===== config.mk =====
export PLATFORM = ihp-sg13g2
export DESIGN_NAME = ctrl_seq
export DESIGN_NICKNAME = d
export VERILOG_FILES = /design/src/rtl/ctrl_pkg.sv /design/src/rtl/ctrl_seq_op_decode.sv /design/src/rtl/ctrl_seq.sv
export SDC_FILE = /design/constraint.sdc
export NUM_CORES = 1
export LEC_CHECK = 0
export ABC_AREA = 0
export ABC_CLOCK_PERIOD_IN_PS = 1900
export CAP_MARGIN = 5
export CORE_MARGIN = 20
export CORE_UTILIZATION = 40
export CTS_CLUSTER_DIAMETER = 50
export DETAILED_ROUTE_END_ITERATION = 6
export DONT_BUFFER_PORTS = 1
export GPL_TIMING_DRIVEN = 0
export PLACE_DENSITY_LB_ADDON = 0.15
export REMOVE_ABC_BUFFERS = 1
export SLEW_MARGIN = 20
export SYNTH_ARGS = -nofsm -noshare
export SYNTH_HDL_FRONTEND = slang
export SYNTH_SLANG_ARGS = --single-unit

===== constraint.sdc =====
create_clock -name clk -period 1.9 [get_ports clk]
set_input_delay 0.57 -clock clk [delete_from_list [all_inputs] [get_ports clk]]
set_output_delay 0.57 -clock clk [all_outputs]
set_load 0.01 [all_outputs]

===== src/rtl/ctrl_pkg.sv =====
// Shared definitions for the 8-bit CPU fetch/decode/sequence controller:
// opcodes, FSM states, strobe-vector bit positions and the decoder payload.
package ctrl_pkg;

  localparam int unsigned DATA_W      = 8;
  localparam int unsigned TGT_W       = 4;
  localparam int unsigned NUM_STROBES = 18;

  localparam logic [4:0] OP_NOP = 5'h00;
  localparam logic [4:0] OP_ADD = 5'h01;
  localparam logic [4:0] OP_SUB = 5'h02;
  localparam logic [4:0] OP_ADC = 5'h03;
  localparam logic [4:0] OP_SBB = 5'h04;
  localparam logic [4:0] OP_MUL = 5'h05;
  localparam logic [4:0] OP_DIV = 5'h06;
  localparam logic [4:0] OP_INC = 5'h07;
  localparam logic [4:0] OP_DEC = 5'h08;
  localparam logic [4:0] OP_SHL = 5'h09;
  localparam logic [4:0] OP_SHR = 5'h0A;
  localparam logic [4:0] OP_NOT = 5'h0B;
  localparam logic [4:0] OP_NEG = 5'h0C;
  localparam logic [4:0] OP_AND = 5'h0D;
  localparam logic [4:0] OP_OR  = 5'h0E;
  localparam logic [4:0] OP_JMP = 5'h0F;
  localparam logic [4:0] OP_JA  = 5'h10;
  localparam logic [4:0] OP_JB  = 5'h11;
  localparam logic [4:0] OP_JE  = 5'h12;
  localparam logic [4:0] OP_HLT = 5'h1F;

  // Strobe bit n corresponds to opcode n+1, so decode can shift instead of table-lookup.
  localparam int unsigned SB_ADD = 0;
  localparam int unsigned SB_SUB = 1;
  localparam int unsigned SB_ADC = 2;
  localparam int unsigned SB_SBB = 3;
  localparam int unsigned SB_MUL = 4;
  localparam int unsigned SB_DIV = 5;
  localparam int unsigned SB_INC = 6;
  localparam int unsigned SB_DEC = 7;
  localparam int unsigned SB_SHL = 8;
  localparam int unsigned SB_SHR = 9;
  localparam int unsigned SB_NOT = 10;
  localparam int unsigned SB_NEG = 11;
  localparam int unsigned SB_AND = 12;
  localparam int unsigned SB_OR  = 13;
  localparam int unsigned SB_JMP = 14;
  localparam int unsigned SB_JA  = 15;
  localparam int unsigned SB_JB  = 16;
  localparam int unsigned SB_JE  = 17;

  typedef enum logic [2:0] {
    ST_IDLE,
    ST_FETCH0,
    ST_FETCH1,
    ST_EXEC,
    ST_WB,
    ST_HALT
  } state_t;

  typedef struct packed {
    logic [NUM_STROBES-1:0] strobes;
    logic                   is_alu;
    logic                   is_jump;
    logic                   hi_wb;
    logic                   is_hlt;
    logic                   is_illegal;
  } dec_t;

  function automatic logic [TGT_W-1:0] onehot2to4(input logic [1:0] sel);
    return TGT_W'(1) << sel;
  endfunction

endpackage


===== src/rtl/ctrl_seq_op_decode.sv =====
// Combinational opcode decoder: opcode byte -> strobe vector and instruction class.
module op_decode
  import ctrl_pkg::*;
(
  input  logic [DATA_W-1:0] i_opcode,
  output dec_t              o_dec_c
);

  always_comb begin
    o_dec_c = '0;
    case (i_opcode[4:0])
      OP_NOP: begin
      end
      OP_ADD, OP_SUB, OP_ADC, OP_SBB, OP_MUL, OP_DIV, OP_INC,
      OP_DEC, OP_SHL, OP_SHR, OP_NOT, OP_NEG, OP_AND, OP_OR:
        o_dec_c.is_alu = 1'b1;
      OP_JMP, OP_JA, OP_JB, OP_JE:
        o_dec_c.is_jump = 1'b1;
      OP_HLT:
        o_dec_c.is_hlt = 1'b1;
      default:
        o_dec_c.is_illegal = 1'b1;
    endcase

    o_dec_c.hi_wb = (i_opcode[4:0] == OP_MUL) || (i_opcode[4:0] == OP_DIV);

    if (o_dec_c.is_alu || o_dec_c.is_jump) begin
      o_dec_c.strobes = NUM_STROBES'(1) << (i_opcode[4:0] - 5'd1);
    end

    // Any set bit in [7:5] makes the whole opcode undefined.
    if (i_opcode[7:5] != 3'b000) begin
      o_dec_c            = '0;
      o_dec_c.is_illegal = 1'b1;
    end
  end

endmodule


===== src/rtl/ctrl_seq.sv =====
// Fetch/decode/sequence controller in front of the ALU: two-byte fetch, one-hot
// ALU strobes, register selects, write-back pulses and the program counter.
module ctrl_seq
  import ctrl_pkg::*;
(
  input  logic              clk,
  input  logic              rst,
  output logic [DATA_W-1:0] mem_addr,
  output logic              mem_rd,
  input  logic              mem_ack,
  input  logic [DATA_W-1:0] mem_data,
  output logic [TGT_W-1:0]  Tgt1,
  output logic [TGT_W-1:0]  Tgt2,
  output logic              IADD,
  output logic              ISUB,
  output logic              IADC,
  output logic              ISBB,
  output logic              IMUL,
  output logic              IDIV,
  output logic              IINC,
  output logic              IDEC,
  output logic              ISHL,
  output logic              ISHR,
  output logic              INOT,
  output logic              INEG,
  output logic              IAND,
  output logic              IOR,
  output logic              IJMP,
  output logic              IJA,
  output logic              IJB,
  output logic              IJE,
  output logic              EALU,
  input  logic              IJ,
  output logic              wb_en,
  output logic              wb_hi_en,
  output logic              flags_we,
  output logic [DATA_W-1:0] pc,
  output logic              halted,
  output logic              illegal
);

  state_t                 r_state,    w_state_nxt;
  logic [DATA_W-1:0]      r_pc,       w_pc_nxt;
  logic [DATA_W-1:0]      r_opcode,   w_opcode_nxt;
  logic [DATA_W-1:0]      r_operand,  w_operand_nxt;
  logic [TGT_W-1:0]       r_tgt1,     w_tgt1_nxt;
  logic [TGT_W-1:0]       r_tgt2,     w_tgt2_nxt;
  logic [NUM_STROBES-1:0] r_strobes,  w_strobes_nxt;
  logic                   r_ealu,     w_ealu_nxt;
  logic                   r_wb_en,    w_wb_en_nxt;
  logic                   r_wb_hi_en, w_wb_hi_en_nxt;
  logic                   r_flags_we, w_flags_we_nxt;
  logic                   r_ij,       w_ij_nxt;
  logic                   r_mem_rd,   w_mem_rd_nxt;
  logic                   r_halted,   w_halted_nxt;
  logic                   r_illegal,  w_illegal_nxt;
  dec_t                   w_dec;

  // Decode always looks at the latched opcode; it is stable from FETCH1 through WB.
  op_decode u_op_decode (
    .i_opcode (r_opcode),
    .o_dec_c  (w_dec)
  );

  always_ff @(posedge clk or posedge rst) begin
    if (rst) begin
      r_state    <= ST_IDLE;
      r_pc       <= '0;
      r_opcode   <= '0;
      r_operand  <= '0;
      r_tgt1     <= '0;
      r_tgt2     <= '0;
      r_strobes  <= '0;
      r_ealu     <= 1'b0;
      r_wb_en    <= 1'b0;
      r_wb_hi_en <= 1'b0;
      r_flags_we <= 1'b0;
      r_ij       <= 1'b0;
      r_mem_rd   <= 1'b0;
      r_halted   <= 1'b0;
      r_illegal  <= 1'b0;
    end else begin
      r_state    <= w_state_nxt;
      r_pc       <= w_pc_nxt;
      r_opcode   <= w_opcode_nxt;
      r_operand  <= w_operand_nxt;
      r_tgt1     <= w_tgt1_nxt;
      r_tgt2     <= w_tgt2_nxt;
      r_strobes  <= w_strobes_nxt;
      r_ealu     <= w_ealu_nxt;
      r_wb_en    <= w_wb_en_nxt;
      r_wb_hi_en <= w_wb_hi_en_nxt;
      r_flags_we <= w_flags_we_nxt;
      r_ij       <= w_ij_nxt;
      r_mem_rd   <= w_mem_rd_nxt;
      r_halted   <= w_halted_nxt;
      r_illegal  <= w_illegal_nxt;
    end
  end

  // Pulse outputs are computed for the state being entered so they are
  // registered yet aligned with that state's cycle.
  always_comb begin
    w_state_nxt    = r_state;
    w_pc_nxt       = r_pc;
    w_opcode_nxt   = r_opcode;
    w_operand_nxt  = r_operand;
    w_tgt1_nxt     = r_tgt1;
    w_tgt2_nxt     = r_tgt2;
    w_ij_nxt       = r_ij;
    w_illegal_nxt  = r_illegal;
    w_strobes_nxt  = '0;
    w_ealu_nxt     = 1'b0;
    w_wb_en_nxt    = 1'b0;
    w_wb_hi_en_nxt = 1'b0;
    w_flags_we_nxt = 1'b0;

    case (r_state)
      ST_IDLE: begin
        w_state_nxt = ST_FETCH0;
      end
      ST_FETCH0: begin
        if (mem_ack) begin
          w_opcode_nxt = mem_data;
          w_pc_nxt     = r_pc + 8'd1;
          w_state_nxt  = ST_FETCH1;
        end
      end
      ST_FETCH1: begin
        if (mem_ack) begin
          w_operand_nxt = mem_data;
          w_pc_nxt      = r_pc + 8'd1;
          if (w_dec.is_alu) begin
            w_tgt1_nxt = onehot2to4(mem_data[7:6]);
            w_tgt2_nxt = onehot2to4(mem_data[5:4]);
          end else begin
            w_tgt1_nxt = '0;
            w_tgt2_nxt = '0;
          end
          if (w_dec.is_hlt || w_dec.is_illegal) begin
            w_state_nxt   = ST_HALT;
            w_illegal_nxt = w_dec.is_illegal;
          end else begin
            w_state_nxt   = ST_EXEC;
            w_strobes_nxt = w_dec.strobes;
            w_ealu_nxt    = |w_dec.strobes;
          end
        end
      end
      ST_EXEC: begin
        w_ij_nxt       = IJ;
        w_wb_en_nxt    = w_dec.is_alu;
        w_flags_we_nxt = w_dec.is_alu;
        w_wb_hi_en_nxt = w_dec.is_alu && w_dec.hi_wb;
        w_state_nxt    = ST_WB;
      end
      ST_WB: begin
        if (w_dec.is_jump && ((r_opcode[4:0] == OP_JMP) || r_ij)) begin
          w_pc_nxt = r_operand;
        end
        w_state_nxt = ST_FETCH0;
      end
      ST_HALT: begin
        w_state_nxt = ST_HALT;
      end
      default: begin
        w_state_nxt = ST_IDLE;
      end
    endcase

    w_mem_rd_nxt = (w_state_nxt == ST_FETCH0) || (w_state_nxt == ST_FETCH1);
    w_halted_nxt = (w_state_nxt == ST_HALT);
  end

  assign mem_addr = r_pc;
  assign pc       = r_pc;
  assign mem_rd   = r_mem_rd;
  assign Tgt1     = r_tgt1;
  assign Tgt2     = r_tgt2;
  assign EALU     = r_ealu;
  assign wb_en    = r_wb_en;
  assign wb_hi_en = r_wb_hi_en;
  assign flags_we = r_flags_we;
  assign halted   = r_halted;
  assign illegal  = r_illegal;

  assign IADD = r_strobes[SB_ADD];
  assign ISUB = r_strobes[SB_SUB];
  assign IADC = r_strobes[SB_ADC];
  assign ISBB = r_strobes[SB_SBB];
  assign IMUL = r_strobes[SB_MUL];
  assign IDIV = r_strobes[SB_DIV];
  assign IINC = r_strobes[SB_INC];
  assign IDEC = r_strobes[SB_DEC];
  assign ISHL = r_strobes[SB_SHL];
  assign ISHR = r_strobes[SB_SHR];
  assign INOT = r_strobes[SB_NOT];
  assign INEG = r_strobes[SB_NEG];
  assign IAND = r_strobes[SB_AND];
  assign IOR  = r_strobes[SB_OR];
  assign IJMP = r_strobes[SB_JMP];
  assign IJA  = r_strobes[SB_JA];
  assign IJB  = r_strobes[SB_JB];
  assign IJE  = r_strobes[SB_JE];

endmodule


===== ihp-sg13g2_excerpts/config.mk =====
# Some lines of ihp-sg13g2/config.mk
# The design's config.mk overrides what is set with ?=.
export DONT_USE_CELLS += \
sg13g2_lgcp_1 \
sg13g2_sighold \
sg13g2_slgcp_1 \
sg13g2_dfrbp_2
export IO_PLACER_V ?= Metal2
export IO_PLACER_H ?= Metal3
export CORE_MARGIN ?= 17.5
export PLACE_DENSITY ?= 0.65
export MIN_ROUTING_LAYER    ?= Metal2
export MAX_ROUTING_LAYER    ?= Metal5

===== ihp-sg13g2_excerpts/tech.lef =====
# Some lines of ihp-sg13g2/lef/sg13g2_tech.lef
LAYER Metal2
  TYPE ROUTING ;
  DIRECTION VERTICAL ;
  PITCH 0.48 ;
  WIDTH 0.20 ;
END Metal2
LAYER Metal3
  TYPE ROUTING ;
  DIRECTION HORIZONTAL ;
  PITCH 0.42 ;
  WIDTH 0.20 ;
END Metal3
LAYER Metal4
  TYPE ROUTING ;
  DIRECTION VERTICAL ;
  PITCH 0.48 ;
  WIDTH 0.20 ;
END Metal4
LAYER Metal5
  TYPE ROUTING ;
  DIRECTION HORIZONTAL ;
  PITCH 0.42 ;
  WIDTH 0.20 ;
END Metal5
# Some lines of ihp-sg13g2/lef/sg13g2_stdcell.lef
SITE CoreSite
  CLASS CORE ;
  SIZE 0.48 BY 3.78 ;
END CoreSite

===== ihp-sg13g2_excerpts/setRC.tcl =====
# Some lines of ihp-sg13g2/setRC.tcl
# kohm/um and pF/um, for estimates until the routed wires are extracted.
set_layer_rc -layer Metal2 -resistance 2.53519E-03 -capacitance 1.69121E-04
set_layer_rc -layer Metal3 -resistance 1.54329E-03 -capacitance 1.82832E-04
set_layer_rc -layer Metal4 -resistance 6.31424E-04 -capacitance 1.66454E-04
set_layer_rc -layer Metal5 -resistance 6.84051E-04 -capacitance 8.57431E-05
set_wire_rc -signal -resistance 2.07259E-03 -capacitance 1.73072E-04
set_wire_rc -clock -resistance 2.48603E-03 -capacitance 1.44812E-04

===== ihp-sg13g2_excerpts/cells.lib =====
/* Parts of the Liberty data used for synthesis and timing (excerpt, values as in the source). It
   holds, for a selection of cell families, the type with the most instances after synthesis of the
   first run. Some cells of the worst setup path after synthesis of the first run are included. Some
   of that path's arcs have their delay table, in full. The other tables are samples, cut to their
   first index points. Other cells, attributes and tables are omitted. */
/* ihp-sg13g2/lib/sg13g2_stdcell_typ_1p20V_25C.lib */
library (sg13g2_stdcell_typ_1p20V_25C) {
  delay_model : table_lookup;
  capacitive_load_unit (1,pf);
  leakage_power_unit : "1pW";
  time_unit : "1ns";
  voltage_unit : "1V";
  nom_temperature : 25;
  nom_voltage : 1.2;
  operating_conditions (sg13g2_stdcell_typ_1p20V_25C) {
    process : 1;
    temperature : 25;
    voltage : 1.2;
  }
  power_lut_template (POWER_7x7ds1) {
    variable_1 : input_transition_time;
    variable_2 : total_output_net_capacitance;
  }
  lu_table_template (TIMING_DELAY_7x7ds1) {
    variable_1 : input_net_transition;
    variable_2 : total_output_net_capacitance;
  }
  power_lut_template (passive_POWER_7x1ds1) {
    variable_1 : input_transition_time;
  }
  cell (sg13g2_buf_4) {
    area : 14.5152;
    pin (X) {
      direction : "output";
      function : "A";
      timing () {
        related_pin : "A";
        timing_sense : positive_unate;
        timing_type : combinational;
        cell_rise (TIMING_DELAY_7x7ds1) {
          index_1 ("0.0186, 0.0966, 0.174, 0.3294, 0.6408, 1.263, 2.5074");
          index_2 ("0.001, 0.0936, 0.156, 0.2592, 0.432, 0.72, 1.2");
          values ( \
            "0.0708627, 0.146472, 0.190494, 0.262318, 0.382614, 0.582578, 0.915767", \
            "0.112562, 0.189354, 0.233147, 0.305124, 0.425221, 0.625319, 0.958699", \
            "0.142069, 0.221334, 0.264958, 0.336668, 0.456993, 0.657009, 0.989728", \
            "0.186016, 0.270647, 0.313167, 0.384914, 0.504516, 0.704125, 1.03711", \
            "0.250398, 0.343617, 0.387176, 0.458528, 0.576566, 0.774763, 1.10751", \
            "0.343592, 0.452729, 0.497676, 0.567669, 0.685707, 0.882699, 1.21466", \
            "0.476174, 0.609273, 0.659483, 0.731131, 0.84833, 1.04444, 1.3752" \
          );
        }
      }
    }
    pin (A) {
      direction : "input";
      capacitance : 0.00370215;
      rise_capacitance : 0.0038592;
      fall_capacitance : 0.00354511;
    }
  }
  cell (sg13g2_dfrbpq_1) {
    area : 48.9888;
    cell_leakage_power : 510.516;
    pin (Q) {
      direction : "output";
      function : "IQ";
    }
    pin (CLK) {
      direction : "input";
      capacitance : 0.00276968;
      rise_capacitance : 0.00296935;
      fall_capacitance : 0.00253673;
      internal_power () {
        rise_power (passive_POWER_7x1ds1) {
          index_1 ("0.0186, 0.0966");
          values ( \
            "0.0110468, 0.0106605" \
          );
        }
      }
    }
    pin (D) {
      direction : "input";
      capacitance : 0.00141962;
      rise_capacitance : 0.00140953;
      fall_capacitance : 0.00142972;
    }
    pin (RESET_B) {
      direction : "input";
      capacitance : 0.00508666;
      rise_capacitance : 0.00509659;
      fall_capacitance : 0.00507838;
    }
    ff (IQ,IQN) {
      clear : "RESET_B'";
      clocked_on : "CLK";
      next_state : "D";
    }
  }
  cell (sg13g2_nand2_1) {
    area : 7.2576;
    cell_leakage_power : 81.2456;
    pin (Y) {
      direction : "output";
      function : "!(A*B)";
      timing () {
        related_pin : "B";
        timing_sense : negative_unate;
        timing_type : combinational;
        cell_rise (TIMING_DELAY_7x7ds1) {
          index_1 ("0.0186, 0.0966, 0.174, 0.3294, 0.6408, 1.263, 2.5074");
          index_2 ("0.001, 0.0234, 0.039, 0.0648, 0.108, 0.18, 0.3");
          values ( \
            "0.0264791, 0.090237, 0.133536, 0.204924, 0.324401, 0.523744, 0.855106", \
            "0.0522366, 0.133473, 0.178013, 0.249646, 0.36911, 0.568743, 0.899858", \
            "0.0659379, 0.1681, 0.217453, 0.29175, 0.411651, 0.610547, 0.942475", \
            "0.0840519, 0.222351, 0.284003, 0.369849, 0.497313, 0.699015, 1.03054", \
            "0.106256, 0.301444, 0.384298, 0.495999, 0.649235, 0.869541, 1.20945", \
            "0.131124, 0.403961, 0.522651, 0.673976, 0.877915, 1.15026, 1.53505", \
            "0.154918, 0.530652, 0.699457, 0.919187, 1.20134, 1.57142, 2.06205" \
          );
        }
      }
    }
    pin (A) {
      direction : "input";
      capacitance : 0.00288593;
      rise_capacitance : 0.00292764;
      fall_capacitance : 0.00284422;
    }
    pin (B) {
      direction : "input";
      capacitance : 0.00297812;
      rise_capacitance : 0.00309603;
      fall_capacitance : 0.0028602;
    }
  }
  cell (sg13g2_o21ai_1) {
    area : 9.072;
    cell_leakage_power : 126.64;
    pin (Y) {
      direction : "output";
      function : "!((A1+A2)*B1)";
      internal_power () {
        related_pin : "B1";
        rise_power (POWER_7x7ds1) {
          index_1 ("0.0186, 0.0966");
          index_2 ("0.001, 0.0234, 0.039");
          values ( \
            "0.00172614, 0.00224959, 0.00224182", \
            "0.00156982, 0.00200902, 0.00204874" \
          );
        }
      }
    }
    pin (A1) {
      direction : "input";
      capacitance : 0.00337155;
      rise_capacitance : 0.00346418;
      fall_capacitance : 0.00327892;
    }
    pin (A2) {
      direction : "input";
      capacitance : 0.0033406;
      rise_capacitance : 0.00352754;
      fall_capacitance : 0.00315366;
    }
    pin (B1) {
      direction : "input";
      capacitance : 0.00320963;
      rise_capacitance : 0.00329962;
      fall_capacitance : 0.00311964;
    }
  }
  cell (sg13g2_or3_2) {
    area : 14.5152;
    pin (X) {
      direction : "output";
      function : "(A+B+C)";
      timing () {
        related_pin : "B";
        timing_sense : positive_unate;
        timing_type : combinational;
        cell_rise (TIMING_DELAY_7x7ds1) {
          index_1 ("0.0186, 0.0966, 0.174, 0.3294, 0.6408, 1.263, 2.5074");
          index_2 ("0.001, 0.0468, 0.078, 0.1296, 0.216, 0.36, 0.6");
          values ( \
            "0.0716314, 0.144239, 0.187948, 0.259746, 0.379401, 0.57851, 0.910651", \
            "0.114122, 0.187619, 0.231351, 0.303072, 0.422897, 0.622314, 0.953753", \
            "0.143737, 0.219537, 0.263175, 0.334835, 0.454524, 0.653714, 0.985587", \
            "0.187132, 0.267618, 0.311105, 0.382716, 0.502438, 0.701234, 1.03315", \
            "0.249438, 0.33874, 0.382047, 0.453062, 0.57227, 0.770783, 1.10245", \
            "0.33522, 0.441867, 0.484346, 0.554919, 0.673196, 0.870949, 1.20209", \
            "0.441444, 0.572832, 0.622457, 0.6946, 0.812253, 1.00882, 1.33879" \
          );
        }
      }
    }
    pin (A) {
      direction : "input";
      capacitance : 0.00258569;
      rise_capacitance : 0.00259398;
      fall_capacitance : 0.00257739;
    }
    pin (B) {
      direction : "input";
      capacitance : 0.00252154;
      rise_capacitance : 0.00255633;
      fall_capacitance : 0.00248675;
    }
    pin (C) {
      direction : "input";
      capacitance : 0.00239671;
      rise_capacitance : 0.002495;
      fall_capacitance : 0.00229842;
    }
  }
}

---- The excerpt's cells in the synthesized netlist of the first run ----
instances and area
  cell              number  area (um^2)
  dfrbpq_1          60      2939.3
  o21ai_1           24      217.7
  nand2_1           24      174.2
  buf_4             3       43.5
  or3_2             1       14.5
  other types (30)  144     1581.9
  total             256     4971.2

---- Cell delays on the worst setup path before layout of the first run ----
No wires, ideal clock.
start of the path
  path kind ............................... input port to flip-flop
  arrival at the input port ............... 0.5700 ns
arcs
  cell     timing arc  edge in and out  input transition (ns)  fanout  output load (pF)  cell delay (ns)
  nor2b_1  B_N to Y    rise to rise     0.0000                 2       0.0062            0.0942
  nand3_1  C to Y      rise to fall     0.0712                 1       0.0084            0.1206
  buf_8    A to X      fall to fall     0.1032                 9       0.0429            0.1174
  nand2_1  B to Y      fall to rise     0.0341                 2       0.0063            0.0476
  buf_4    A to X      rise to rise     0.0417                 10      0.0334            0.1098
  or3_2    B to X      rise to rise     0.0506                 1       0.0026            0.0915
  and3_1   B to X      rise to rise     0.0268                 1       0.0014            0.1037
end of the path
  data arrival time ....................... 1.2548 ns
  required time ........................... 1.7822 ns
  setup slack ............................. 0.5274 ns

==> metrics.md, run 1 <==
| Metric | Value |
|---|---|
| Top cell type's share of synthesized area | `roughly 59%` |
| Worst skew pair latency | `between 0.3 and 0.4 ns` |
| Initial core utilization | `between 40% and 50%` |
| Die X | `about 150 µm` |
| Clock tree from TritonCTS | `built` |
| Time the final worst path needs with I/O delays and setup | `1.661 ns` |
| Number of cells upsized or downsized after cts | `0` |
| Placement-stage worst setup slack | `between 0.01 and 0.015 ns` |
| Fraction of final layout cells sized beyond drive strength 1 | `around 10%` |
| Mean instance size in the synthesized netlist | `approximately 19 µm²` |
| Synthesized flop and latch total | `60` |
| Switching power | `approximately 0.38 mW` |
| Number of buffers created by CTS | `17` |
| Post-DRT Antenna Nets | `0` |
| Type of element capturing the critical path | `register` |
| Complex-gate fraction of the synthesized area | `8.863%` |
| Post-synthesis instance area | `4971 µm²` |
| Cell at the root of the clock tree | `buf_4` |
| HPWL after DPL | `between 6000 and 7000 µm` |
| Register Area | `approximately 2900 µm²` |
| Starting DRC count in detailed routing | `99` |
| Worst Setup Path Type | `register to register` |
| Synth unique cells | `35` |
| Number of warnings printed during yosys synthesis | `1` |
| Total overflow reported by the global router | `0` |
| Slew Viols, Final | `0` |
| Yosys top cell by area | `dfrbpq_1` |
| Vias in the first global route | `between 1.5k and 2k` |
| Relative slew margins | `about 85%` |
| Cts hold-fix bufs | `0` |
| # Max-Cap Violations | `0` |
| Highest ir drop seen on vdd | `roughly 3.6 mV` |
| Layout Skew | `around 0.0033 ns` |
| Fill cells | `between 700 and 800` |
| Main area contributors after synthesis | `dfrbpq_1 59%, mux2_1 5.1%, o21ai_1 4.4%` |
| Post-CTS setup repair buffer count | `0` |
| Clk sinks | `60` |
| Most frequently used flop master after synthesis | `dfrbpq_1` |
| DIE HEIGHT | `around 150 µm` |
| Vias | `between 1.5k and 2k` |
| Share of the cycle needed by the critical path after routing | `87.41%` |
| Final Worst Setup Slack | `around 0.24 ns` |
| Final Net Count | `approximately 290` |
| Data required time of the critical path | `about 2.1 ns` |
| Well-Tap Cells | `0` |
| RSZ-0062 raised after global routing | `false` |
| Placer's final routability congestion estimate | `around 0.5` |
| Clock Path Buffers | `2` |
| Transition time at the pin with the least slew margin | `approximately 0.38 ns` |
| Hold violation count in the final report | `0` |
| Multiplexer share of the synthesized area | `around 5.5%` |
| Clock-pin slew on the worst setup and hold paths | `approximately 0.030 ns` |
| Vias per Instance | `approximately 6.4` |
| Most frequent cell after synthesis | `dfrbpq_1` |
| Number of optimization iterations in the first detailed-route pass | `4` |
| Final setup violation count | `0` |
| Synthesized instance count | `around 260` |
| Power density over the cells | `between 500 and 600 nW/µm²` |
| F_max | `roughly 0.60 GHz` |
| Xor/xnor cell area share of the yosys netlist | `less than 1%` |
| Startpoint type of the worst setup path | `register` |
| Die Outline Area | `~23000 µm²` |
| Leakage power of the design | `about 430 nW` |
| Clock share of power | `36.8%` |
| Routed wire length | `between 8000 and 9000 µm` |
| Run status | `complete, but fails checks` |
| Remaining design rule violation count | `0` |
| Core Box Area | `approximately 12000 µm²` |
| Overall Power | `between 2 and 3 mW` |
| Number of max-fanout violations in the final report | `1` |
| Simple-Gate Fraction of Synth Area | `approximately a fifth` |
| Number of antenna repair diodes | `0` |
| Sw Ratio | `between 10% and 20%` |
| Signed area change from the synthesized netlist to the final layout | `6.022%` |
| Maximum number of pins on one net before global-route repair | `17` |
| Violated checks | `max-fanout violations` |
| # IOs | `61` |
| Wire length of the first global-routing pass | `around 14000 µm` |
| Commonest cells in the netlist | `60 x dfrbpq_1, 24 x nand2_1, 24 x o21ai_1, 18 x nor2_1` |
| Dominant combinational cell family by area after synthesis | `simple AND/OR/NAND/NOR gates` |
| Area taken by multi-input logic gates | `1667 µm²` |
| Sequential element share of the synthesized area | `about three fifths` |
| Sequential power share | `between 60% and 70%` |
| Proportion of power drawn by combinational gates | `under 10%` |
| Initial antenna violation count | `0` |
| Routed len/inst | `31.71 µm` |
| Hold crit path type | `register to register` |
| Max Fanout on Critical Path | `8` |
| Arr. time, crit path | `about 1.9 ns` |
| Cell Int Power | `between 2 and 2.5 mW` |
| CTS H-tree lvls | `4` |
| Number of buffer cells added on primary ports | `0` |
| GRT Resource Usage Total | `5.555%` |
| Cell row count | `28` |
[cells in the final DEF (no fill, tap or decap), types with 6 or more instances in the layout]
cell      count
o21ai_1      24
a21o_1        6
mux2_1       14
nand2_1      24
a22oi_1       8
nor2b_1       6
inv_1        18
dfrbpq_1     60
nand2b_1     14
nor2_1       18
buf_8        16
nor3_1       11
buf_1        24
[logic make-up (layout without fill, tap and decap cells)]
family	count (synthesis)	in the layout
multiplexers	15	15
AO/OA/AOI/OAI	44	44
AND/OR/NAND/NOR	102	102
flip-flops	60	60
buffers and inverters	34	59
XOR/XNOR	1	1
[worst max-delay path, cell delays in order (launching register included)]
cell and delay [ns]:
dfrbpq_1 0.20, buf_1 0.19, nand3b_1 0.12, buf_1 0.13, buf_1 0.19, nand2_1 0.18
buf_1 0.19, or2_1 0.22, a22oi_1 0.10
[power groups by stage]
stage                     logic [mW]  clock network [mW]  registers, mW
after global placement        0.0259                   0           1.70
final                         0.0313               0.996           1.68
after CTS                     0.0321                1.02           1.68
after global routing          0.0351                1.07           1.68
after floorplan               0.0205                   0           1.70
after detailed placement      0.0317                   0           1.70
[path summary, 6_finish.rpt]
kind                          endpoint  startpoint  slack [ns]  cells after the start
max                        mem_addr[7]  r_state[0]        0.24                      8
min                         r_state[1]  r_state[2]        0.28                      1
max reg2reg                mem_addr[7]  r_state[0]        0.24                      8
min reg2reg                 r_state[1]  r_state[2]        0.28                      1
max in group asynchronous      Tgt2[0]         rst        0.47                      5
min in group asynchronous   r_state[1]         rst        0.59                      2
[layer usage]
metal / share of wire [%] / global-route usage [%] / vias up / wire length, µm
Metal2: 53 / 13.64 / 827 / 4730
Metal5: 0 / 0 / - / 0
Metal4: 0.76 / 0 / 0 / 68
Metal1: - / - / 964 / -
Metal3: 46 / 9.105 / 20 / 4111
[cell type report]
class                           instances  area share (%)
Inverter                               14           1.446
Multi-Input combinational cell        162           31.64
Clock buffer                           17           7.435
Timing Repair Buffer                   24           3.305
Sequential cell                        60           55.77
Clock inverter                          4          0.4131
[stage by stage]
step / util [%] / hold slack, ns / area, µm² / setup TNS, ns / cells
finish: 44.91 / 0.2826 / 5271 / 0 / 281
global route: 44.91 / 0.3169 / 5271 / 0 / 281
CTS: 44.91 / 0.2887 / 5271 / 0 / 281
detailed placement: 41.39 / 0.2746 / 4857 / 0 / 260
global placement: 39.90 / 0.2930 / 4683 / -25.68 / 236
floorplan: - / 0.2787 / 4683 / 0 / 236
[flip-flops by register name, summed over array words and instances, names as in the netlist]
signal,count
r_state,3
illegal,1
mem_rd,1
halted,1
mem_addr,8
Tgt2,4
Tgt1,4
wb_hi_en,1
flags_we,1
r_strobes,18
r_operand,8
EALU,1
r_ij,1
r_opcode,8
No activity file was read; power rests on OpenSTA's default activity.
==> inputs of run 2 (changes only) <==
--- a/config.mk
+++ b/config.mk
@@ -5,7 +5,7 @@
 export SDC_FILE = /design/constraint.sdc
 export NUM_CORES = 1
 export LEC_CHECK = 0
-export ABC_AREA = 0
+export ABC_AREA = 1
 export ABC_CLOCK_PERIOD_IN_PS = 1900
 export CAP_MARGIN = 5
 export CORE_MARGIN = 20
==> run 2 against run 1 <==
Against the previous run: the run still ends with max-fanout violations unresolved; combinational power rose to 28 times the previous value; critical path type unchanged; clock-buffer cell count unchanged; setup slack lost 0.038 ns; global-route usage is 0.25 points lower; die area shrank 0.32%; non-clock buffer count is 4 lower; cell count is 19% higher; maximum frequency decreased by 2.2%; utilization rose by 1.2 points; largest power group unchanged.
==> metrics.md, run 2 <==
| Metric | Value |
|---|---|
| Run status | `complete, but fails checks` |
| Violated checks | `max-fanout violations` |
| Die X | `151.2 µm (-0.16%)` |
| Number of buffer cells added on primary ports | `0 (unchanged)` |
| Clock tree from TritonCTS | `built` |
| Area taken by multi-input logic gates | `1591 µm² (-4.6%)` |
| Synth unique cells | `27 (-23%)` |
| Complex-gate fraction of the synthesized area | `8.463% (-0.40 points)` |
| Number of optimization iterations in the first detailed-route pass | `4 (unchanged)` |
| Fill cells | `699 (-1.1%)` |
| Cts hold-fix bufs | `0 (unchanged)` |
| Clock-pin slew on the worst setup and hold paths | `0.03 ns (about the same)` |
| Register Area | `2939 µm² (unchanged)` |
| HPWL after DPL | `6565 µm (-2.2%)` |
| Number of warnings printed during yosys synthesis | `1 (unchanged)` |
| Hold crit path type | `register to register` |
| Share of the cycle needed by the critical path after routing | `89.41% (+2.0 points)` |
| Starting DRC count in detailed routing | `53 (-46%)` |
| Well-Tap Cells | `0 (unchanged)` |
| Total overflow reported by the global router | `0 (unchanged)` |
| Multiplexer share of the synthesized area | `1.466% (-4.0 points)` |
| Cell area after layout | `5409 µm² (+2.6%)` |
| Layout Skew | `0.002557 ns (-0.0007312 ns)` |
| Critical Path Source | `r_state[1]` |
| RSZ-0062 raised after global routing | `false` |
| Most frequently used flop master after synthesis | `dfrbpq_1` |
| Final Net Count | `344 (+18%)` |
| Number of buffers created by CTS | `17 (unchanged)` |
| Yosys top cell by area | `dfrbpq_1` |
| Arr. time, crit path | `1.89 ns (+0.04 ns)` |
| Simple-Gate Fraction of Synth Area | `22.22% (+3.3 points)` |
| Most used cell, CP | `inv_1` |
| Xor/xnor cell area share of the yosys netlist | `0% (-0.29 points)` |
| Initial core utilization | `42.18% (-0.19 points)` |
| Post-CTS setup repair buffer count | `0 (unchanged)` |
| Reg-to-reg setup timing slack | `0.20 ns (-0.04 ns)` |
| Power density over the cells | `809.6 nW/µm² (+58%)` |
| CTS H-tree lvls | `4 (unchanged)` |
| Worst-case reg-to-reg path depth | `12 (+4)` |
| GRT Resource Usage Total | `5.304% (-0.25 points)` |
| Maximum number of pins on one net before global-route repair | `17 (unchanged)` |
| Worst Setup Path Type | `register to register` |
| Register ranked first by flip-flop count | `r_strobes` |
| Vias | `1961 (+8.3%)` |
| Fraction of final layout cells sized beyond drive strength 1 | `12.28% (+2.3 points)` |
| Remaining design rule violation count | `0 (unchanged)` |
| Signed area change from the synthesized netlist to the final layout | `9.274%` |
| Instance area after placement | `4990 µm² (+2.7%)` |
| Biggest cell delay along the critical path | `0.21 ns (about the same)` |
| Commonest cells in the netlist | `60 x dfrbpq_1, 51 x inv_1, 45 x nor2_1, 41 x nand2_1, 24 x o21ai_1` |
| Number of max-fanout violations in the final report | `1 (unchanged)` |
| Highest ir drop seen on vdd | `8.594 mV (+140%)` |
| Sequential element share of the synthesized area | `59.39% (+0.26 points)` |
| Worst hold path depth | `2 (+1)` |
| Routed wire length | `8374 µm (-6.0%)` |
| Overall Power | `4.379 mW (+62%)` |
| Relative slew margins | `89.83% (+5.1 points)` |
| Main area contributors after synthesis | `dfrbpq_1 59%, nor2_1 6.6%, nand2_1 6.0%` |
| Die Outline Area | `22870 µm² (-0.32%)` |
| Number of antenna repair diodes | `0 (unchanged)` |
| Placer's final routability congestion estimate | `0.5113 (+2.5%)` |
| Vias per Instance | `5.871 (-8.9%)` |
| Final Worst Setup Slack | `0.2013 ns (-0.03786 ns)` |
| # IOs | `61 (unchanged)` |
| Mean instance size in the synthesized netlist | `16.12 µm² (-17%)` |
| Initial antenna violation count | `0 (unchanged)` |
| Max Fanout on Critical Path | `8 (unchanged)` |
| Most frequent cell after synthesis | `dfrbpq_1` |
| DIE HEIGHT | `151.2 µm (-0.16%)` |
| Vias in the first global route | `2143 (+8.1%)` |
| Slowest stage cell on the critical path | `dfrbpq_1` |
| Clock Path Buffers | `2 (unchanged)` |
| Type of element capturing the critical path | `register` |
| Core Box Area | `11740 µm² (unchanged)` |
| Leakage power of the design | `420.5 nW (-1.6%)` |
| Hold violation count in the final report | `0 (unchanged)` |
| Flip-flop count of the largest register after layout | `18 (unchanged)` |
| Worst skew pair latency | `0.33 ns (about the same)` |
| Wire length of the first global-routing pass | `13230 µm (-5.5%)` |
| Synthesized flop and latch total | `60 (unchanged)` |
| Leading cell types in the layout, fill and taps excluded | `60 x dfrbpq_1, 54 x inv_1, 45 x nor2_1` |
| Data required time of the critical path | `2.09 ns (about the same)` |
| Setup TNS after final layout | `0 ns (unchanged)` |
| Cell at the root of the clock tree | `buf_4` |
| Placement-stage worst setup slack | `-0.2499 ns (-0.2603 ns)` |
| Cell row count | `28 (unchanged)` |
| Slew Viols, Final | `0 (unchanged)` |
| Synthesized instance count | `307 (+20%)` |
| Ordered cell list for the critical path | `inv_1 -> nor3_2 -> inv_1 -> nor2_1 -> buf_2 -> buf_2 -> inv_2 -> nor2_1 -> inv_1 -> buf_1 -> buf_1 -> nor3_1` |
| Hold Startpoint | `r_operand[7]` |
| F_max | `0.5887 GHz (-2.2%)` |
| Time the final worst path needs with I/O delays and setup | `1.699 ns (+0.03786 ns)` |
| Post-DRT Antenna Nets | `0 (unchanged)` |
| Top cell type's share of synthesized area | `59.39% (+0.26 points)` |
| Startpoint type of the worst setup path | `register` |
| Most common library cell in the layout ignoring fill and taps | `dfrbpq_1` |
| Startpoint of the worst-slack reg-to-reg timing path | `r_state[1]` |
| Routed len/inst | `25.07 µm (-21%)` |
| Final setup violation count | `0 (unchanged)` |
| # Max-Cap Violations | `0 (unchanged)` |
| Dominant combinational cell family by area after synthesis | `simple AND/OR/NAND/NOR gates` |
| Transition time at the pin with the least slew margin | `0.2550 ns (-0.1267 ns)` |
| Post-synthesis instance area | `4950 µm² (-0.44%)` |
| Clk sinks | `60 (unchanged)` |
-- run 2: logic make-up (layout without fill, tap and decap cells) --
logic type | count (synthesis) | in the layout
buf+inv | 68 | 95
mux | 4 | 4
simple gates | 131 | 131
compound gates | 44 | 44
flops | 60 | 60
-- run 2: worst max-delay path, delay by kind of cell, from the launching register on --
family	cells	cell delay [ns]
buf+inv	8	0.91
simple gates	4	0.42
flops	1	0.21
-- run 2: per-layer routing --
| metal | track usage, % | wire length (µm) | part of all wire (%) | up-vias |
|---|---|---|---|---|
| Metal2 | 12.11 | 4204 | 50 | 889 |
| Metal1 | - | - | - | 1059 |
| Metal3 | 9.387 | 4099 | 49 | 13 |
| Metal4 | 0 | 70 | 0.84 | 0 |
| Metal5 | 0 | 0 | 0 | - |
-- run 2: final cells by class --
class | count | area share (%)
clock buffer | 17 | 7.246
clock inverter | 4 | 0.4025
inverter | 54 | 5.837
multi-input combinational | 179 | 29.42
sequential | 60 | 54.34
timing repair buffer | 20 | 2.751
-- run 2: worst paths after layout --
path / endpoint
worst max-delay path: r_strobes[13]
worst min-delay path: r_operand[7]
worst max register to register: r_strobes[13]
worst min register to register: r_operand[7]
max in group asynchronous: r_strobes[9]
min in group asynchronous: r_strobes[1]
-- run 2: report_power, final --
group | switching (mW) | total [mW] | internal (mW)
sequential | 0.260 | 2.51 | 2.25
clock | 0.350 | 0.990 | 0.639
combinational | 0.540 | 0.880 | 0.341
-- run 2: what timing repair did --
action | 4_1_cts | 5_1_grt
gates resized for setup | 1 | 2
setup endpoints to repair | 4 | 8
hold endpoints to repair | 0 | 0
gates cloned | 0 | 0
pin swaps | 0 | 0
-- run 2: through the flow --
step | hold slack [ns] | utilization, % | instances
2_1_floorplan | 0.2696 | - | 293
3_3_place_gp | 0.2834 | 41.28 | 293
3_5_place_dp | 0.2873 | 42.52 | 313
4_1_cts | 0.2967 | 46.06 | 334
5_1_grt | 0.3099 | 46.09 | 334
6_report | 0.2930 | 46.09 | 334
==> inputs of run 3 (changes only) <==
--- a/config.mk
+++ b/config.mk
@@ -19,4 +19,5 @@
 export SLEW_MARGIN = 20
 export SYNTH_ARGS = -nofsm -noshare
 export SYNTH_HDL_FRONTEND = slang
+export SYNTH_HIERARCHICAL = 1
 export SYNTH_SLANG_ARGS = --single-unit
==> run 3 against run 2 <==
Against the previous run: the run still ends with max-fanout violations unresolved; maximum frequency rose by 5.8%; power fell by 3.0%; critical path depth rose by 3; critical endpoint is now mem_addr[6]; largest cell class unchanged; highest routed layer unchanged.
==> metrics.md, run 3 <==
| Metric | Value |
|---|---|
| F_max | `0.6228 GHz (+5.8%)` |
| Synthesized instance count | `331 (+7.8%)` |
| Type of element capturing the critical path | `register` |
| Hold crit path type | `register to register` |
| Placement-stage worst setup slack | `0.08197 ns (+0.3319 ns)` |
| Synthesized flop and latch total | `60 (unchanged)` |
| Switching power | `1.085 mW (-5.7%)` |
| Total overflow reported by the global router | `0 (unchanged)` |
| Commonest cells in the netlist | `60 x dfrbpq_1, 56 x nor2_1, 52 x nand2_1, 43 x inv_1, 18 x o21ai_1` |
| Number of warnings printed during yosys synthesis | `4 (+3)` |
| Violated checks | `max-fanout violations` |
| Biggest cell delay along the critical path | `0.25 ns (+0.04 ns)` |
| Worst skew pair latency | `0.33 ns (about the same)` |
| Number of buffer cells added on primary ports | `0 (unchanged)` |
| Most frequently used flop master after synthesis | `dfrbpq_1` |
| Well-Tap Cells | `0 (unchanged)` |
| Initial antenna violation count | `0 (unchanged)` |
| Layout Skew | `0.004125 ns (+0.001568 ns)` |
| GRT Resource Usage Total | `5.556% (+0.25 points)` |
| Most used cell, CP | `nand2_1` |
| Post-CTS setup repair buffer count | `0 (unchanged)` |
| Ordered cell list for the critical path | `nand2_1 -> nor2_1 -> nand2_1 -> nand2_1 -> nand2_1 -> inv_1 -> nand2_1 -> nor3_1 -> nand2_1 -> nand2_2 -> buf_1 -> inv_2 -> nor2_1 -> nand2_1 -> nand2_1` |
| Power density over the cells | `754.8 nW/µm² (-6.8%)` |
| Number of cells upsized or downsized after cts | `0 (-1)` |
| Wire length of the first global-routing pass | `14180 µm (+7.1%)` |
| Arr. time, crit path | `1.82 ns (-0.07 ns)` |
| Max Fanout on Critical Path | `8 (unchanged)` |
| # Max-Cap Violations | `0 (unchanged)` |
| Placer's final routability congestion estimate | `0.5010 (-2.0%)` |
| Slew Viols, Final | `0 (unchanged)` |
| Cell row count | `29 (+3.6%)` |
| Gate family responsible for the most delay along the worst path | `simple AND/OR/NAND/NOR gates` |
| Top cell type's share of synthesized area | `56.82% (-2.6 points)` |
| Post-Place Cells | `340 (+8.6%)` |
| Metal4 wirelength from detailed routing | `159 µm (+130%)` |
| Startpoint of the worst-slack reg-to-reg timing path | `r_opcode[2]` |
| Post-DRT Antenna Nets | `0 (unchanged)` |
| Leakage power of the design | `448.5 nW (+6.7%)` |
| Most common library cell in the layout ignoring fill and taps | `dfrbpq_1` |
| Die X | `153.7 µm (+1.6%)` |
| Number of optimization iterations in the first detailed-route pass | `4 (unchanged)` |
| Final cell count without fillers | `361 (+8.1%)` |
| Most frequent cell after synthesis | `dfrbpq_1` |
| Sequential power share | `57.7% (+0.4 points)` |
| # IOs | `61 (unchanged)` |
| Clock Path Buffers | `2 (unchanged)` |
| Cell at the root of the clock tree | `buf_4` |
| Routed wire length | `9076 µm (+8.4%)` |
| Remaining design rule violation count | `0 (unchanged)` |
| Initial core utilization | `41.66% (-0.52 points)` |
| Fraction of final layout cells sized beyond drive strength 1 | `6.648% (-5.6 points)` |
| Mean instance size in the synthesized netlist | `15.63 µm² (-3.1%)` |
| Vias | `2126 (+8.4%)` |
| Synth unique cells | `26 (-3.7%)` |
| Final setup violation count | `0 (unchanged)` |
| Core Box Area | `12420 µm² (+5.8%)` |
| Yosys top cell by area | `dfrbpq_1` |
| Final Net Count | `371 (+7.8%)` |
| Clock tree from TritonCTS | `built` |
| Worst-case reg-to-reg path depth | `15 (+3)` |
| Transition time at the pin with the least slew margin | `0.3959 ns (+0.1409 ns)` |
| Clock-pin slew on the worst setup and hold paths | `0.03 ns (about the same)` |
| Sequential element share of the synthesized area | `56.82% (-2.6 points)` |
| Die Outline Area | `23630 µm² (+3.3%)` |
| Routed len/inst | `25.14 µm (+0.28%)` |
| Buffering stage count on the worst path with inverters included | `3 (-5)` |
| Worst Setup Path Type | `register to register` |
| Vias per Instance | `5.889 (+0.31%)` |
| Metal3 routed WL | `4490 µm (+9.5%)` |
| Number of antenna repair diodes | `0 (unchanged)` |
| Maximum number of pins on one net before global-route repair | `17 (unchanged)` |
| Main area contributors after synthesis | `dfrbpq_1 57%, nor2_1 7.9%, nand2_1 7.3%` |
| Routed Metal2 length | `4426 µm (+5.3%)` |
| Register ranked first by flip-flop count | `r_strobes` |
| Signed area change from the synthesized netlist to the final layout | `8.804%` |
| Leading cell types in the layout, fill and taps excluded | `60 x dfrbpq_1, 56 x nor2_1, 52 x nand2_1` |
| Highest ir drop seen on vdd | `6.816 mV (-21%)` |
| Clock share of power | `23.5% (+0.9 points)` |
| Final Worst Setup Slack | `0.2942 ns (+0.09297 ns)` |
| Vias in the first global route | `2205 (+2.9%)` |
| Reg-to-reg setup timing slack | `0.29 ns (+0.09 ns)` |
| Cell Int Power | `3.162 mW (-2.0%)` |
| RSZ-0062 raised after global routing | `false` |
| Overall Power | `4.248 mW (-3.0%)` |
| Data required time of the critical path | `2.12 ns (+0.03 ns)` |
| Number of max-fanout violations in the final report | `1 (unchanged)` |
| Post-synthesis instance area | `5173 µm² (+4.5%)` |
| Cts hold-fix bufs | `0 (unchanged)` |
| Startpoint type of the worst setup path | `register` |
| DIE HEIGHT | `153.7 µm (+1.6%)` |
| Stages on the worst setup path | `15 (+3)` |
| CTS H-tree lvls | `4 (unchanged)` |
| Flip-flop count of the largest register after layout | `18 (unchanged)` |
| Starting DRC count in detailed routing | `98 (+85%)` |
| HPWL after DPL | `6978 µm (+6.3%)` |
| Hold violation count in the final report | `0 (unchanged)` |
| Time the final worst path needs with I/O delays and setup | `1.606 ns (-0.09297 ns)` |
| Proportion of power drawn by combinational gates | `18.8% (-1.3 points)` |
| Number of buffers created by CTS | `17 (unchanged)` |
| Last element of the critical path | `mem_addr[6]` |
| Relative slew margins | `84.21% (-5.6 points)` |
| Run status | `complete, but fails checks` |
| Slowest stage cell on the critical path | `dfrbpq_1` |
| Critical Path Source | `r_opcode[2]` |
| Share of the cycle needed by the critical path after routing | `84.51% (-4.9 points)` |
| Clk sinks | `60 (unchanged)` |
| Sw Ratio | `25.55% (-0.72 points)` |
| End of the worst register-to-register path | `mem_addr[6]` |
run 3: worst register-to-register path: stages, from the launching register on:
cell      delay [ns]
dfrbpq_1        0.25
nand2_1         0.11
nor2_1          0.10
nand2_1         0.08
nand2_1         0.06
nand2_1         0.06
inv_1           0.04
nand2_1         0.05
nor3_1          0.11
nand2_1         0.09
nand2_2         0.07
buf_1           0.20
inv_2           0.10
nor2_1          0.07
nand2_1         0.06
nand2_1         0.03
run 3: final cells by class:
cell class,instances,area [µm²]
fillers,751,6789
flip-flops and latches,60,2939
multi-input cells,209,1838
clock buffers,17,391.9
inverters,46,255.8
repair buffers,25,181.4
clock inverters,4,21.77
run 3: how the worst min path moves through the flow:
stage	endpoint	slack (ns)	cells after the start	startpoint
3_5_place_dp	r_operand[7]	0.30	2	r_operand[7]
4_1_cts	r_operand[7]	0.31	2	r_operand[7]
3_3_place_gp	r_operand[3]	0.29	2	r_operand[3]
5_1_grt	r_operand[0]	0.31	2	mem_data[0]
2_1_floorplan	r_operand[6]	0.28	2	r_operand[6]
6_report	r_operand[0]	0.30	2	r_operand[0]
run 3: logic make-up after synthesis:
kind of cell	synth area share [%]
buffers and inverters	7.646
AND/OR/NAND/NOR	25.64
flip-flops	56.82
XOR/XNOR	0.5612
multiplexers	1.754
AO/OA/AOI/OAI	7.576
run 3: power groups by stage:
stage                     Clock (mW)  Combinational (mW)  Sequential, mW
after floorplan                    0               0.616            2.41
after global placement             0               0.741            2.48
after detailed placement           0               0.795            2.48
after CTS                       1.02               0.798            2.47
after global routing            1.07               0.904            2.50
final                          0.999               0.797            2.45
run 3: metrics by stage:
step | TNS (ns) | util (%) | hold slack [ns] | instance area (µm²)
global placement | -19.33 | 40.53 | 0.2949 | 5033
global route | 0 | 45.32 | 0.3108 | 5628
detailed placement | 0 | 41.99 | 0.2955 | 5215
finish | 0 | 45.32 | 0.3019 | 5628
floorplan | 0 | - | 0.2787 | 5033
CTS | 0 | 45.32 | 0.3070 | 5628
run 3: layer usage:
layer | share of wire (%) | GRT usage (%) | up-vias
Metal1 | - | - | 1147
Metal2 | 49 | 12.97 | 963
Metal3 | 49 | 9.616 | 16
Metal4 | 1.8 | 0 | 0
Metal5 | 0 | 0 | -
